**src/rtl/puzzle_2_1_if.sv**
```systemverilog
// Request/completion bundle for the invalid-ID range scanner.
// The host drives a range in; the scanner reports completion and the running sum.
interface puzzle_2_1_if;
    logic        wr_en;
    logic [63:0] id1;
    logic [63:0] id2;
    logic        valid;
    logic [63:0] sum;

    modport master (output wr_en, id1, id2, input valid, sum);
    modport slave  (input wr_en, id1, id2, output valid, sum);
endinterface

```
**src/rtl/puzzle_2_1.sv**
```systemverilog
// Streaming range scanner: sums IDs whose decimal digits are a repeated block,
// one inclusive range per request, accumulated since reset.
module puzzle_2_1 #(
    parameter int REPEAT_MODE = 0
) (
    input  logic        clk,
    input  logic        reset,
    puzzle_2_1_if.slave bus
);

    typedef enum logic [1:0] {IDLE, CONV, SCAN, DONE} state_t;

    state_t      state, state_next;
    logic [63:0] cand;
    logic [63:0] end_reg;
    logic [63:0] bin_sh;
    logic [63:0] sum_reg;
    logic [79:0] bcd;
    logic [79:0] bcd_adj;
    logic [79:0] bcd_inc;
    logic [5:0]  shift_cnt;
    logic        done_hold;
    logic        accept;
    logic        empty_req;
    logic        last_cand;
    logic        valid_int;
    logic        invalid;
    logic        match;
    logic        carry;
    logic [4:0]  num_digits;
    logic [3:0]  digit [20];

    assign empty_req = bus.id1 > bus.id2;
    assign last_cand = cand == end_reg;
    assign bus.valid = valid_int;
    assign bus.sum   = sum_reg;

    // Double-dabble pre-shift adjust and the decimal +1 carry chain share one walk over the digits.
    always_comb begin
        // NOTE: every combinational output gets a default first, so no path can infer a latch.
        bcd_adj = bcd;
        bcd_inc = bcd;
        carry   = 1'b1;
        for (int i = 0; i < 20; i++) begin
            digit[i] = bcd[4*i +: 4];
            if (bcd[4*i +: 4] >= 4'd5)
                bcd_adj[4*i +: 4] = bcd[4*i +: 4] + 4'd3;
            if (carry) begin
                if (bcd[4*i +: 4] == 4'd9) begin
                    bcd_inc[4*i +: 4] = 4'd0;
                end else begin
                    bcd_inc[4*i +: 4] = bcd[4*i +: 4] + 4'd1;
                    carry             = 1'b0;
                end
            end
        end
    end

    // For every possible length d and proper divisor period p, test periodicity;
    // only the length matching the candidate's actual digit count can flag it.
    always_comb begin
        num_digits = 5'd1;
        invalid    = 1'b0;
        match      = 1'b0;
        for (int i = 0; i < 20; i++)
            if (digit[i] != 4'd0) num_digits = 5'(i + 1);
        for (int d = 2; d <= 20; d++) begin
            for (int p = 1; p < d; p++) begin
                if ((d % p) == 0 && (REPEAT_MODE != 0 || 2 * p == d)) begin
                    match = 1'b1;
                    for (int i = 0; i + p < d; i++)
                        if (digit[i] != digit[i + p]) match = 1'b0;
                    if (match && int'(num_digits) == d) invalid = 1'b1;
                end
            end
        end
    end

    // An empty range spends one hidden cycle in DONE so its completion arrives one edge after acceptance.
    always_comb begin
        state_next = state;
        accept     = 1'b0;
        valid_int  = 1'b0;
        case (state)
            IDLE: accept = bus.wr_en;
            CONV: if (shift_cnt == 6'd63) state_next = SCAN;
            SCAN: if (last_cand) state_next = DONE;
            DONE: begin
                if (!done_hold) begin
                    valid_int  = 1'b1;
                    accept     = bus.wr_en;
                    state_next = IDLE;
                end
            end
            default: state_next = IDLE;
        endcase
        if (accept)
            state_next = empty_req ? DONE : CONV;
    end

    always_ff @(posedge clk) begin
        if (reset) begin
            state     <= IDLE;
            sum_reg   <= '0;
            done_hold <= 1'b0;
        end else begin
            state     <= state_next;
            done_hold <= accept && empty_req;
            if (state == SCAN && invalid)
                sum_reg <= sum_reg + cand;
        end
    end

    // NOTE: the datapath carries no reset; it is always reloaded on accept before the FSM reads it.
    always_ff @(posedge clk) begin
        if (accept) begin
            cand      <= bus.id1;
            end_reg   <= bus.id2;
            bin_sh    <= bus.id1;
            bcd       <= '0;
            shift_cnt <= '0;
        end else if (state == CONV) begin
            bcd       <= {bcd_adj[78:0], bin_sh[63]};
            bin_sh    <= {bin_sh[62:0], 1'b0};
            shift_cnt <= shift_cnt + 6'd1;
        end else if (state == SCAN && !last_cand) begin
            cand <= cand + 64'd1;
            bcd  <= bcd_inc;
        end
    end

endmodule

```
**src/flat_wrapper.sv**
```systemverilog
// flat-port wrapper written by rule: the top's interface ports become plain ports
module puzzle_2_1_flat 
#(
    parameter int REPEAT_MODE = 0
)
  (clk, reset, bus_wr_en, bus_id1, bus_id2, bus_valid, bus_sum);
  puzzle_2_1_if bus_i ();
  input  logic clk;
  input  logic reset;
  input wire logic [$bits(bus_i.wr_en)-1:0] bus_wr_en;
  input wire logic [$bits(bus_i.id1)-1:0] bus_id1;
  input wire logic [$bits(bus_i.id2)-1:0] bus_id2;
  output wire logic [$bits(bus_i.valid)-1:0] bus_valid;
  output wire logic [$bits(bus_i.sum)-1:0] bus_sum;
  assign bus_i.wr_en = bus_wr_en;
  assign bus_i.id1 = bus_id1;
  assign bus_i.id2 = bus_id2;
  assign bus_valid = bus_i.valid;
  assign bus_sum = bus_i.sum;
  puzzle_2_1 #(.REPEAT_MODE(REPEAT_MODE)) u_core (.clk(clk), .reset(reset), .bus(bus_i));
endmodule
```
**config.mk**
```make
export PLATFORM = ihp-sg13g2
export DESIGN_NAME = puzzle_2_1_flat
export DESIGN_NICKNAME = d
export VERILOG_FILES = /design/src/rtl/puzzle_2_1_if.sv /design/src/rtl/puzzle_2_1.sv /design/src/flat_wrapper.sv
export SDC_FILE = /design/constraint.sdc
export NUM_CORES = 1
export LEC_CHECK = 0
export ABC_AREA = 1
export BUFFER_PORTS_ARGS = -buffer_cell sg13g2_buf_2
export CORE_AREA = 22 22 290 293
export CTS_BUF_LIST = sg13g2_buf_8
export DETAILED_ROUTE_END_ITERATION = 8
export DIE_AREA = 0 0 312 315
export GPL_ROUTABILITY_DRIVEN = 0
export GPL_TIMING_DRIVEN = 0
export PLACE_DENSITY = 0.89
export RECOVER_POWER = 25
export SLEW_MARGIN = 40
export SYNTH_ARGS = -nofsm -noshare
export SYNTH_HDL_FRONTEND = slang
export SYNTH_SLANG_ARGS = --single-unit
```
**constraint.sdc**
```tcl
create_clock -name clk -period 6.8 [get_ports clk]
set_input_delay 1.36 -clock clk [delete_from_list [all_inputs] [get_ports clk]]
set_output_delay 1.36 -clock clk [all_outputs]
set_load 0.05 [all_outputs]
```
==> impl_metrics.py, run 1 <==
metrics = {
    "synth": {
        "ys_ff_latch": 345,
        "ys_seq_area_share_pct": 35.1,
        "synth_top_area_share_pct": 35.1,
        "synthDistinctLibCells": 36,
        "ys.flop_type": "dfrbpq_1",
        "synthCells": 3848,
        "synth.avg_cell_area_um2": 12.5,
        "yosys-top-cells-area": "dfrbpq_1 35%, nand2_1 9.1%, xnor2_1 8.0%",
        "yosysWarningCount": 1,
        "synth_area_leader_cell": "dfrbpq_1",
        "synth_area_um2": 48200,
    },
    "placed_design": {
        "placed_area_um2": 53600,
        "dpl_worst_slack_ns": 1.33,
        "place_hpwl_um": 118000,
        "numPortBuffers": 194,
    },
    "routing": {
        "drc": 6,
        "drt-total-wl_um": 143000,
        "avgRoutedWirePerCell_um": 31.0,
        "viasPerCell": 6.61,
        "vias": 30500,
        "wl_metal3_um": 55400,
        "wl_metal2_um": 59000,
        "firstDrtPassIters": 9,
        "metal4WireLength_um": 26100,
        "drt_iter0_markers": 3592,
        "ant_nets": 0,
        "top_layer_used": "Metal5",
    },
    "floorplan": {
        "start_util_pct": 67.0,
        "die_y_um": 315,
        "core_um2": 71900,
        "tap_cells": 0,
        "ioPinCount": 196,
        "num_rows": 71,
        "die_w_um": 312,
        "die_area_um2": 98300,
    },
    "clocking": {
        "cts.path.max_buffers": 3,
        "cts_tree": "done",
        "cts_resized": 0,
        "root_buffer": "buf_8",
        "cts-htree-levels": 3,
        "path_clk_slew_ns": 0.03,
        "clock_latency_ns": 0.33,
        "cts_setup_buffers": 0,
        "cts_hold_buffers": 0,
        "numCtsBuffers": 53,
        "clock-sinks": 345,
    },
    "grt": {
        "grt_max_degree": 9,
        "grt_use_total_pct": 18.5,
        "antenna_found_initial": 0,
        "grt_pass1_wl_um": 207000,
        "grt_pass1_vias": 27600,
        "gr-total-overflow": 0,
    },
    "critical_path": {
        "crit_family": "buffers and inverters",
        "critical_path_class": "reg2reg",
        "cp.required_ns": 6.99,
        "critical_path.startpoint_type": "register",
        "critPathSlowestCell": "xnor2_1",
        "crit_buf_inv": 21,
        "crit_path_end_kind": "register",
        "cp_max_fo": 8,
        "slowest_delay_ns": 0.21,
        "path_common_cell": "nor2_2",
        "crit_arrival_ns": 5.75,
    },
    "final_layout": {
        "final_nets": 4741,
        "regMostFlops": "u_core.bcd",
        "synthToLayoutAreaGrowth_pct": 14.0,
        "largest_reg_flops": 80,
        "design_area_um2": 54900,
        "drive_above_1_share_pct": 6.59,
        "diodes": 0,
    },
    "power_and_ir_drop": {
        "p_leak_nw": 1320,
        "switching_power_mw": 3.41,
        "peakVddDrop_mv": 4.89,
        "p_per_area_nw_per_um2": 164,
        "p_seq_share_pct": 43.6,
        "combPwrFrac_pct": 43.4,
        "clkPwrFrac_pct": 12.9,
        "p_int_mw": 5.57,
        "p_sw_share_pct": 38.0,
    },
    "timing": {
        "drv_fanout": 0,
        "finalCriticalPeriod_ns": 5.56,
        "finalClockSkew_ns": 0.0239,
        "slew_headroom_pct": 80.8,
        "slew_viol_final": 0,
        "fin_tns_setup_ns": 0,
        "timing.final.crit_share_pct": 81.8,
        "rsz0062_at_grt": "false",
        "timing_hold_violations_final": 0,
        "worst_pin_slew_ns": 0.482,
        "timing.final.ws_setup_ns": 1.24,
        "setup-violations-final": 0,
        "max_freq_mhz": 180,
    },
    "run_status": {
        "outcome": "finished, violations left",
        "failed_checks": "design-rule violations",
    },
    "worst_hold_path": {
        "hp-class": "reg2reg",
    },
    "run": {
        "cap_violations": 0,
    },
}
worst reg2reg max path: cells and delay by family, from the launching register on:
family	cells	stage delay [ns]
AO/OA/AOI/OAI	2	0.15
XOR/XNOR	1	0.22
buffers and inverters	21	2.54
flip-flops	1	0.17
AND/OR/NAND/NOR	25	2.38
placed cells by master (no fill, tap or decap), drive strengths merged, types with 11 or more instances in the layout:
cell	count
buf	717
nand2	639
inv	431
nor2	371
dfrbpq	345
tiehi	345
a21oi	326
o21ai	325
xnor2	267
a22oi	177
nand3	158
xor2	88
nand4	81
nor2b	72
nor4	63
nor3	63
nand2b	57
a221oi	24
and2	18
a21o	17
nand3b	11
metal layers:
| layer | global-route usage (%) | vias to the layer above |
|---|---|---|
| Metal5 | 0.281 | - |
| Metal4 | 6.36 | 345 |
| Metal3 | 25.9 | 2626 |
| Metal2 | 44.3 | 13400 |
| Metal1 | - | 14100 |
area by class of cell:
class / count / area, um2
clock inverter: 3 / 23.6
timing repair buffer: 363 / 2870
multi-input combinational: 2777 / 26400
clock buffer: 57 / 1340
sequential: 345 / 16900
buffer: 297 / 2450
fill: 3473 / 17000
tie: 345 / 2500
inverter: 428 / 2350
synth_stat cells (24+ instances only):
library cell,instances
a21oi_1,326
a221oi_1,24
a22oi_1,177
buf_1,236
buf_2,38
dfrbpq_1,345
inv_1,423
nand2_1,604
nand2_2,35
nand2b_1,56
nand3_1,158
nand4_1,81
nor2_1,359
nor2b_1,72
nor3_1,60
nor4_1,62
o21ai_1,325
xnor2_1,267
xor2_1,88
per-stage QoR:
stage | std cells | hold WS [ns] | util [%] | power (mW)
2_1_floorplan | 4192 | 0.266 | - | 6.39
3_3_place_gp | 4386 | 0.278 | 72.9 | 7.42
3_5_place_dp | 4555 | 0.285 | 74.6 | 7.73
4_1_cts | 4615 | 0.300 | 76.5 | 8.89
5_1_grt | 4615 | 0.319 | 76.3 | 9.39
6_report | 4615 | 0.300 | 76.3 | 8.98
worst paths after layout:
check                                     from                            to  slack [ns]  depth (start not counted)
setup / recovery     u_core.cand[39]$_DFFE_PP_   u_core.bcd[78]$_SDFFE_PP0P_        1.24                         49
hold / removal    u_core.end_reg[60]$_DFFE_PP_  u_core.end_reg[60]$_DFFE_PP_        0.30                          2
setup reg to reg     u_core.cand[39]$_DFFE_PP_   u_core.bcd[78]$_SDFFE_PP0P_        1.24                         49
hold reg to reg   u_core.end_reg[60]$_DFFE_PP_  u_core.end_reg[60]$_DFFE_PP_        0.30                          2
logic make-up after synthesis:
kind of cell / synth area share (%)
AO/OA/AOI/OAI: 17.4
other: 0.0151
buffers and inverters: 10.0
XOR/XNOR: 10.7
flip-flops: 35.1
multiplexers: 0.301
AND/OR/NAND/NOR: 26.5
power by group through the flow:
stage               Combinational, mW  Sequential (mW)  Clock (mW)
finish                           3.90             3.92        1.16
global route                     4.20             3.96        1.22
CTS                              3.82             3.92        1.15
detailed placement               3.79             3.94           0
global placement                 3.50             3.92           0
floorplan                        2.39             4.00           0
No activity file was read; power rests on OpenSTA's default activity.
==> run 2: changes to the inputs <==
- ABC_AREA: 1 -> 0
- CORE_AREA: 22 22 290 293 -> 22 22 307 310
- DIE_AREA: 0 0 312 315 -> 0 0 329 332
- PLACE_DENSITY: 0.89 -> 0.84
- clock period: 6.8 -> 5.56 ns (I/O delays scaled with it)
==> impl_metrics.py, run 2 <==
metrics = {
    "run_status": {
        "outcome": "complete, no violations",
    },
    "synth": {
        "synthCells": 3822,
        "synthXorXnorAreaFrac_pct": 14.1,
        "synth_comb_area_leader": "simple AND/OR/NAND/NOR gates",
        "ys_seq_area_share_pct": 32.9,
        "ys.flop_type": "dfrbpq_1",
        "synth_area_um2": 51400,
        "yosys-top-cells-count": "382 x o21ai_1, 347 x nand2_1, 345 x dfrbpq_1",
        "synth.avg_cell_area_um2": 13.5,
        "synthMuxAreaShare_pct": 2.54,
        "yosys-top-cells-area": "dfrbpq_1 33%, xor2_1 8.4%, o21ai_1 6.7%",
        "synth_compound_area_share_pct": 17.1,
        "yosysWarningCount": 1,
        "synth_top_area_share_pct": 32.9,
        "synthMostInstantiatedCell": "o21ai_1",
        "synthSimpleGateAreaFrac_pct": 24.3,
        "synthDistinctLibCells": 41,
        "synth_area_leader_cell": "dfrbpq_1",
        "ys_ff_latch": 345,
    },
    "critical_path": {
        "cp_max_fo": 8,
        "crit_buf_inv": 12,
        "reg2reg_to": "u_core.cand[21]$_DFFE_PP_",
        "regToRegSetupSlack_ns": 1.10,
        "critical_path_class": "reg2reg",
        "path_common_cell": "buf_1",
        "critPathSlowestCell": "nor4_1",
        "slowest_delay_ns": 0.52,
        "crit_path_end_kind": "register",
        "crit_family": "buffers and inverters",
        "cp_cell_sequence": "buf_2 > buf_1 > xor2_1 > nor4_1 > nand4_1 > nor4_1 > buf_2 > buf_1 > nor2_1 > buf_1 > buf_1 > buf_1 > buf_1 > buf_1 > buf_1 > buf_1 > buf_1 > a22oi_1 > o21ai_1",
        "crit_arrival_ns": 4.65,
        "reg2reg_depth": 19,
        "worstReg2RegStart": "u_core.cand[52]$_DFFE_PP_",
        "cp.required_ns": 5.76,
        "critical_path.startpoint_type": "register",
    },
    "power_and_ir_drop": {
        "p_per_area_nw_per_um2": 187,
        "p_leak_nw": 1720,
        "peakVddDrop_mv": 5.94,
        "finalPower_mw": 11.0,
    },
    "routing": {
        "firstDrtPassIters": 7,
        "avgRoutedWirePerCell_um": 33.4,
        "drt-total-wl_um": 155000,
        "drt_iter0_markers": 3472,
        "drc": 0,
        "viasPerCell": 6.76,
        "vias": 31500,
        "ant_nets": 0,
    },
    "floorplan": {
        "die_w_um": 329,
        "ioPinCount": 196,
        "tap_cells": 0,
        "core_um2": 81800,
        "num_rows": 76,
        "die_area_um2": 109000,
        "start_util_pct": 62.9,
        "die_y_um": 332,
    },
    "timing": {
        "fin_tns_setup_ns": 0,
        "max_freq_mhz": 224,
        "slew_viol_final": 0,
        "slew_headroom_pct": 76.3,
        "setup-violations-final": 0,
        "finalClockSkew_ns": 0.0173,
        "worst_pin_slew_ns": 0.595,
        "rsz0062_at_grt": "false",
        "finalCriticalPeriod_ns": 4.46,
        "timing.final.crit_share_pct": 80.2,
        "holdWs_ns": 0.309,
        "drv_fanout": 0,
        "timing_hold_violations_final": 0,
    },
    "clocking": {
        "root_buffer": "buf_8",
        "cts_resized": 0,
        "cts-htree-levels": 3,
        "cts_setup_buffers": 0,
        "cts_hold_buffers": 0,
        "path_clk_slew_ns": 0.04,
        "numCtsBuffers": 53,
        "cts_tree": "done",
        "clock_latency_ns": 0.32,
        "cts.path.max_buffers": 3,
        "clock-sinks": 345,
    },
    "grt": {
        "grt_use_total_pct": 18.0,
        "grt_pass1_wl_um": 222000,
        "grt_max_degree": 9,
        "gr-total-overflow": 0,
        "grt_pass1_vias": 28600,
        "antenna_found_initial": 0,
    },
    "final_layout": {
        "largest_reg_flops": 80,
        "final_common_cell": "buf_1",
        "final_nets": 4780,
        "utilization_pct": 71.7,
        "synthToLayoutAreaGrowth_pct": 14.0,
        "drive_above_1_share_pct": 7.13,
        "multi_input_area_um2": 29900,
        "layoutNonFillerInstCount": 4655,
        "diodes": 0,
        "layout_common_cells": "642 x buf_1, 382 x o21ai_1, 347 x nand2_1, 345 x dfrbpq_1, 345 x tiehi",
        "regMostFlops": "u_core.bcd",
        "seq_area_um2": 16900,
        "fill_cells": 4088,
    },
    "worst_hold_path": {
        "hp-start": "u_core.end_reg[31]$_DFFE_PP_",
        "holdPathEnd": "u_core.end_reg[31]$_DFFE_PP_",
        "hp-class": "reg2reg",
        "whs_path_depth": 2,
    },
    "placed_design": {
        "place_hpwl_um": 126000,
        "numPortBuffers": 179,
        "dp.cells": 4594,
    },
    "run": {
        "cap_violations": 0,
    },
}
==> run 2: cell types whose count changed after synthesis, sizes merged, moves of 57 or more <==
cell and delta:
a22oi -109, and2 +104, buf +172, inv -305, mux2 +64, nand2 -290
nand3 -66, nor2 -63, o21ai +57, xnor2 -62, xor2 +208
==> run 2: worst reg2reg max path, stage delays in order (launching register included) <==
cell	delay (ns)
dfrbpq_1	0.17
buf_2	0.09
buf_1	0.17
xor2_1	0.11
nor4_1	0.52
nand4_1	0.32
nor4_1	0.16
buf_2	0.15
buf_1	0.24
nor2_1	0.21
buf_1	0.21
buf_1	0.29
buf_1	0.23
buf_1	0.28
buf_1	0.24
buf_1	0.27
buf_1	0.19
buf_1	0.26
a22oi_1	0.16
o21ai_1	0.07
==> run 2: stage by stage <==
step	setup WS, ns	instance area, um2
2_1_floorplan	3.06	53900
3_3_place_gp	2.09	55500
3_5_place_dp	1.18	57300
4_1_cts	1.17	58700
5_1_grt	0.977	58600
6_report	1.10	58600
==> run 2: cell type report <==
class | instances | share of cell area (%)
buffer | 469 | 6.76
clock buffer | 57 | 2.29
clock inverter | 4 | 0.0464
inverter | 123 | 1.15
multi-input combinational | 2884 | 51.0
sequential | 345 | 28.8
tie | 345 | 4.27
timing repair buffer | 428 | 5.65
==> run 2: cells by family (layout without fill, tap and decap cells) <==
logic type / after synthesis / after routing
compound gates: 889 / 889
mux: 72 / 72
buf+inv: 592 / 1081
other cells: 1 / 345
xor+xnor: 501 / 501
flops: 345 / 345
simple gates: 1422 / 1422
==> run 2: worst max-delay path by stage <==
stage	end	cells past startpoint	slack, ns	startpoint
floorplan	u_core.state[1]$_SDFFE_PP0P_	15	3.06	bus_id2[35]
global placement	u_core.cand[21]$_DFFE_PP_	13	2.09	u_core.cand[52]$_DFFE_PP_
detailed placement	u_core.cand[21]$_DFFE_PP_	19	1.18	u_core.cand[52]$_DFFE_PP_
CTS	u_core.cand[21]$_DFFE_PP_	19	1.17	u_core.cand[52]$_DFFE_PP_
global route	u_core.cand[24]$_DFFE_PP_	19	0.98	u_core.cand[52]$_DFFE_PP_
finish	u_core.cand[21]$_DFFE_PP_	19	1.10	u_core.cand[52]$_DFFE_PP_
==> run 2: metal layers <==
metal | wire (um) | part of all wire [%] | track usage (%) | vias to the layer above
Metal1 | - | - | - | 14500
Metal2 | 65200 | 42 | 42.5 | 14200
Metal3 | 61700 | 40 | 26.2 | 2560
Metal4 | 26800 | 17 | 5.38 | 218
Metal5 | 1710 | 1.1 | 0.173 | -
==> run 2: report_power, final <==
part / internal, mW / switching, mW
Combinational: 1.88 / 3.22
Sequential: 4.23 / 0.181
Clock: 0.759 / 0.687
Total: 6.87 / 4.09
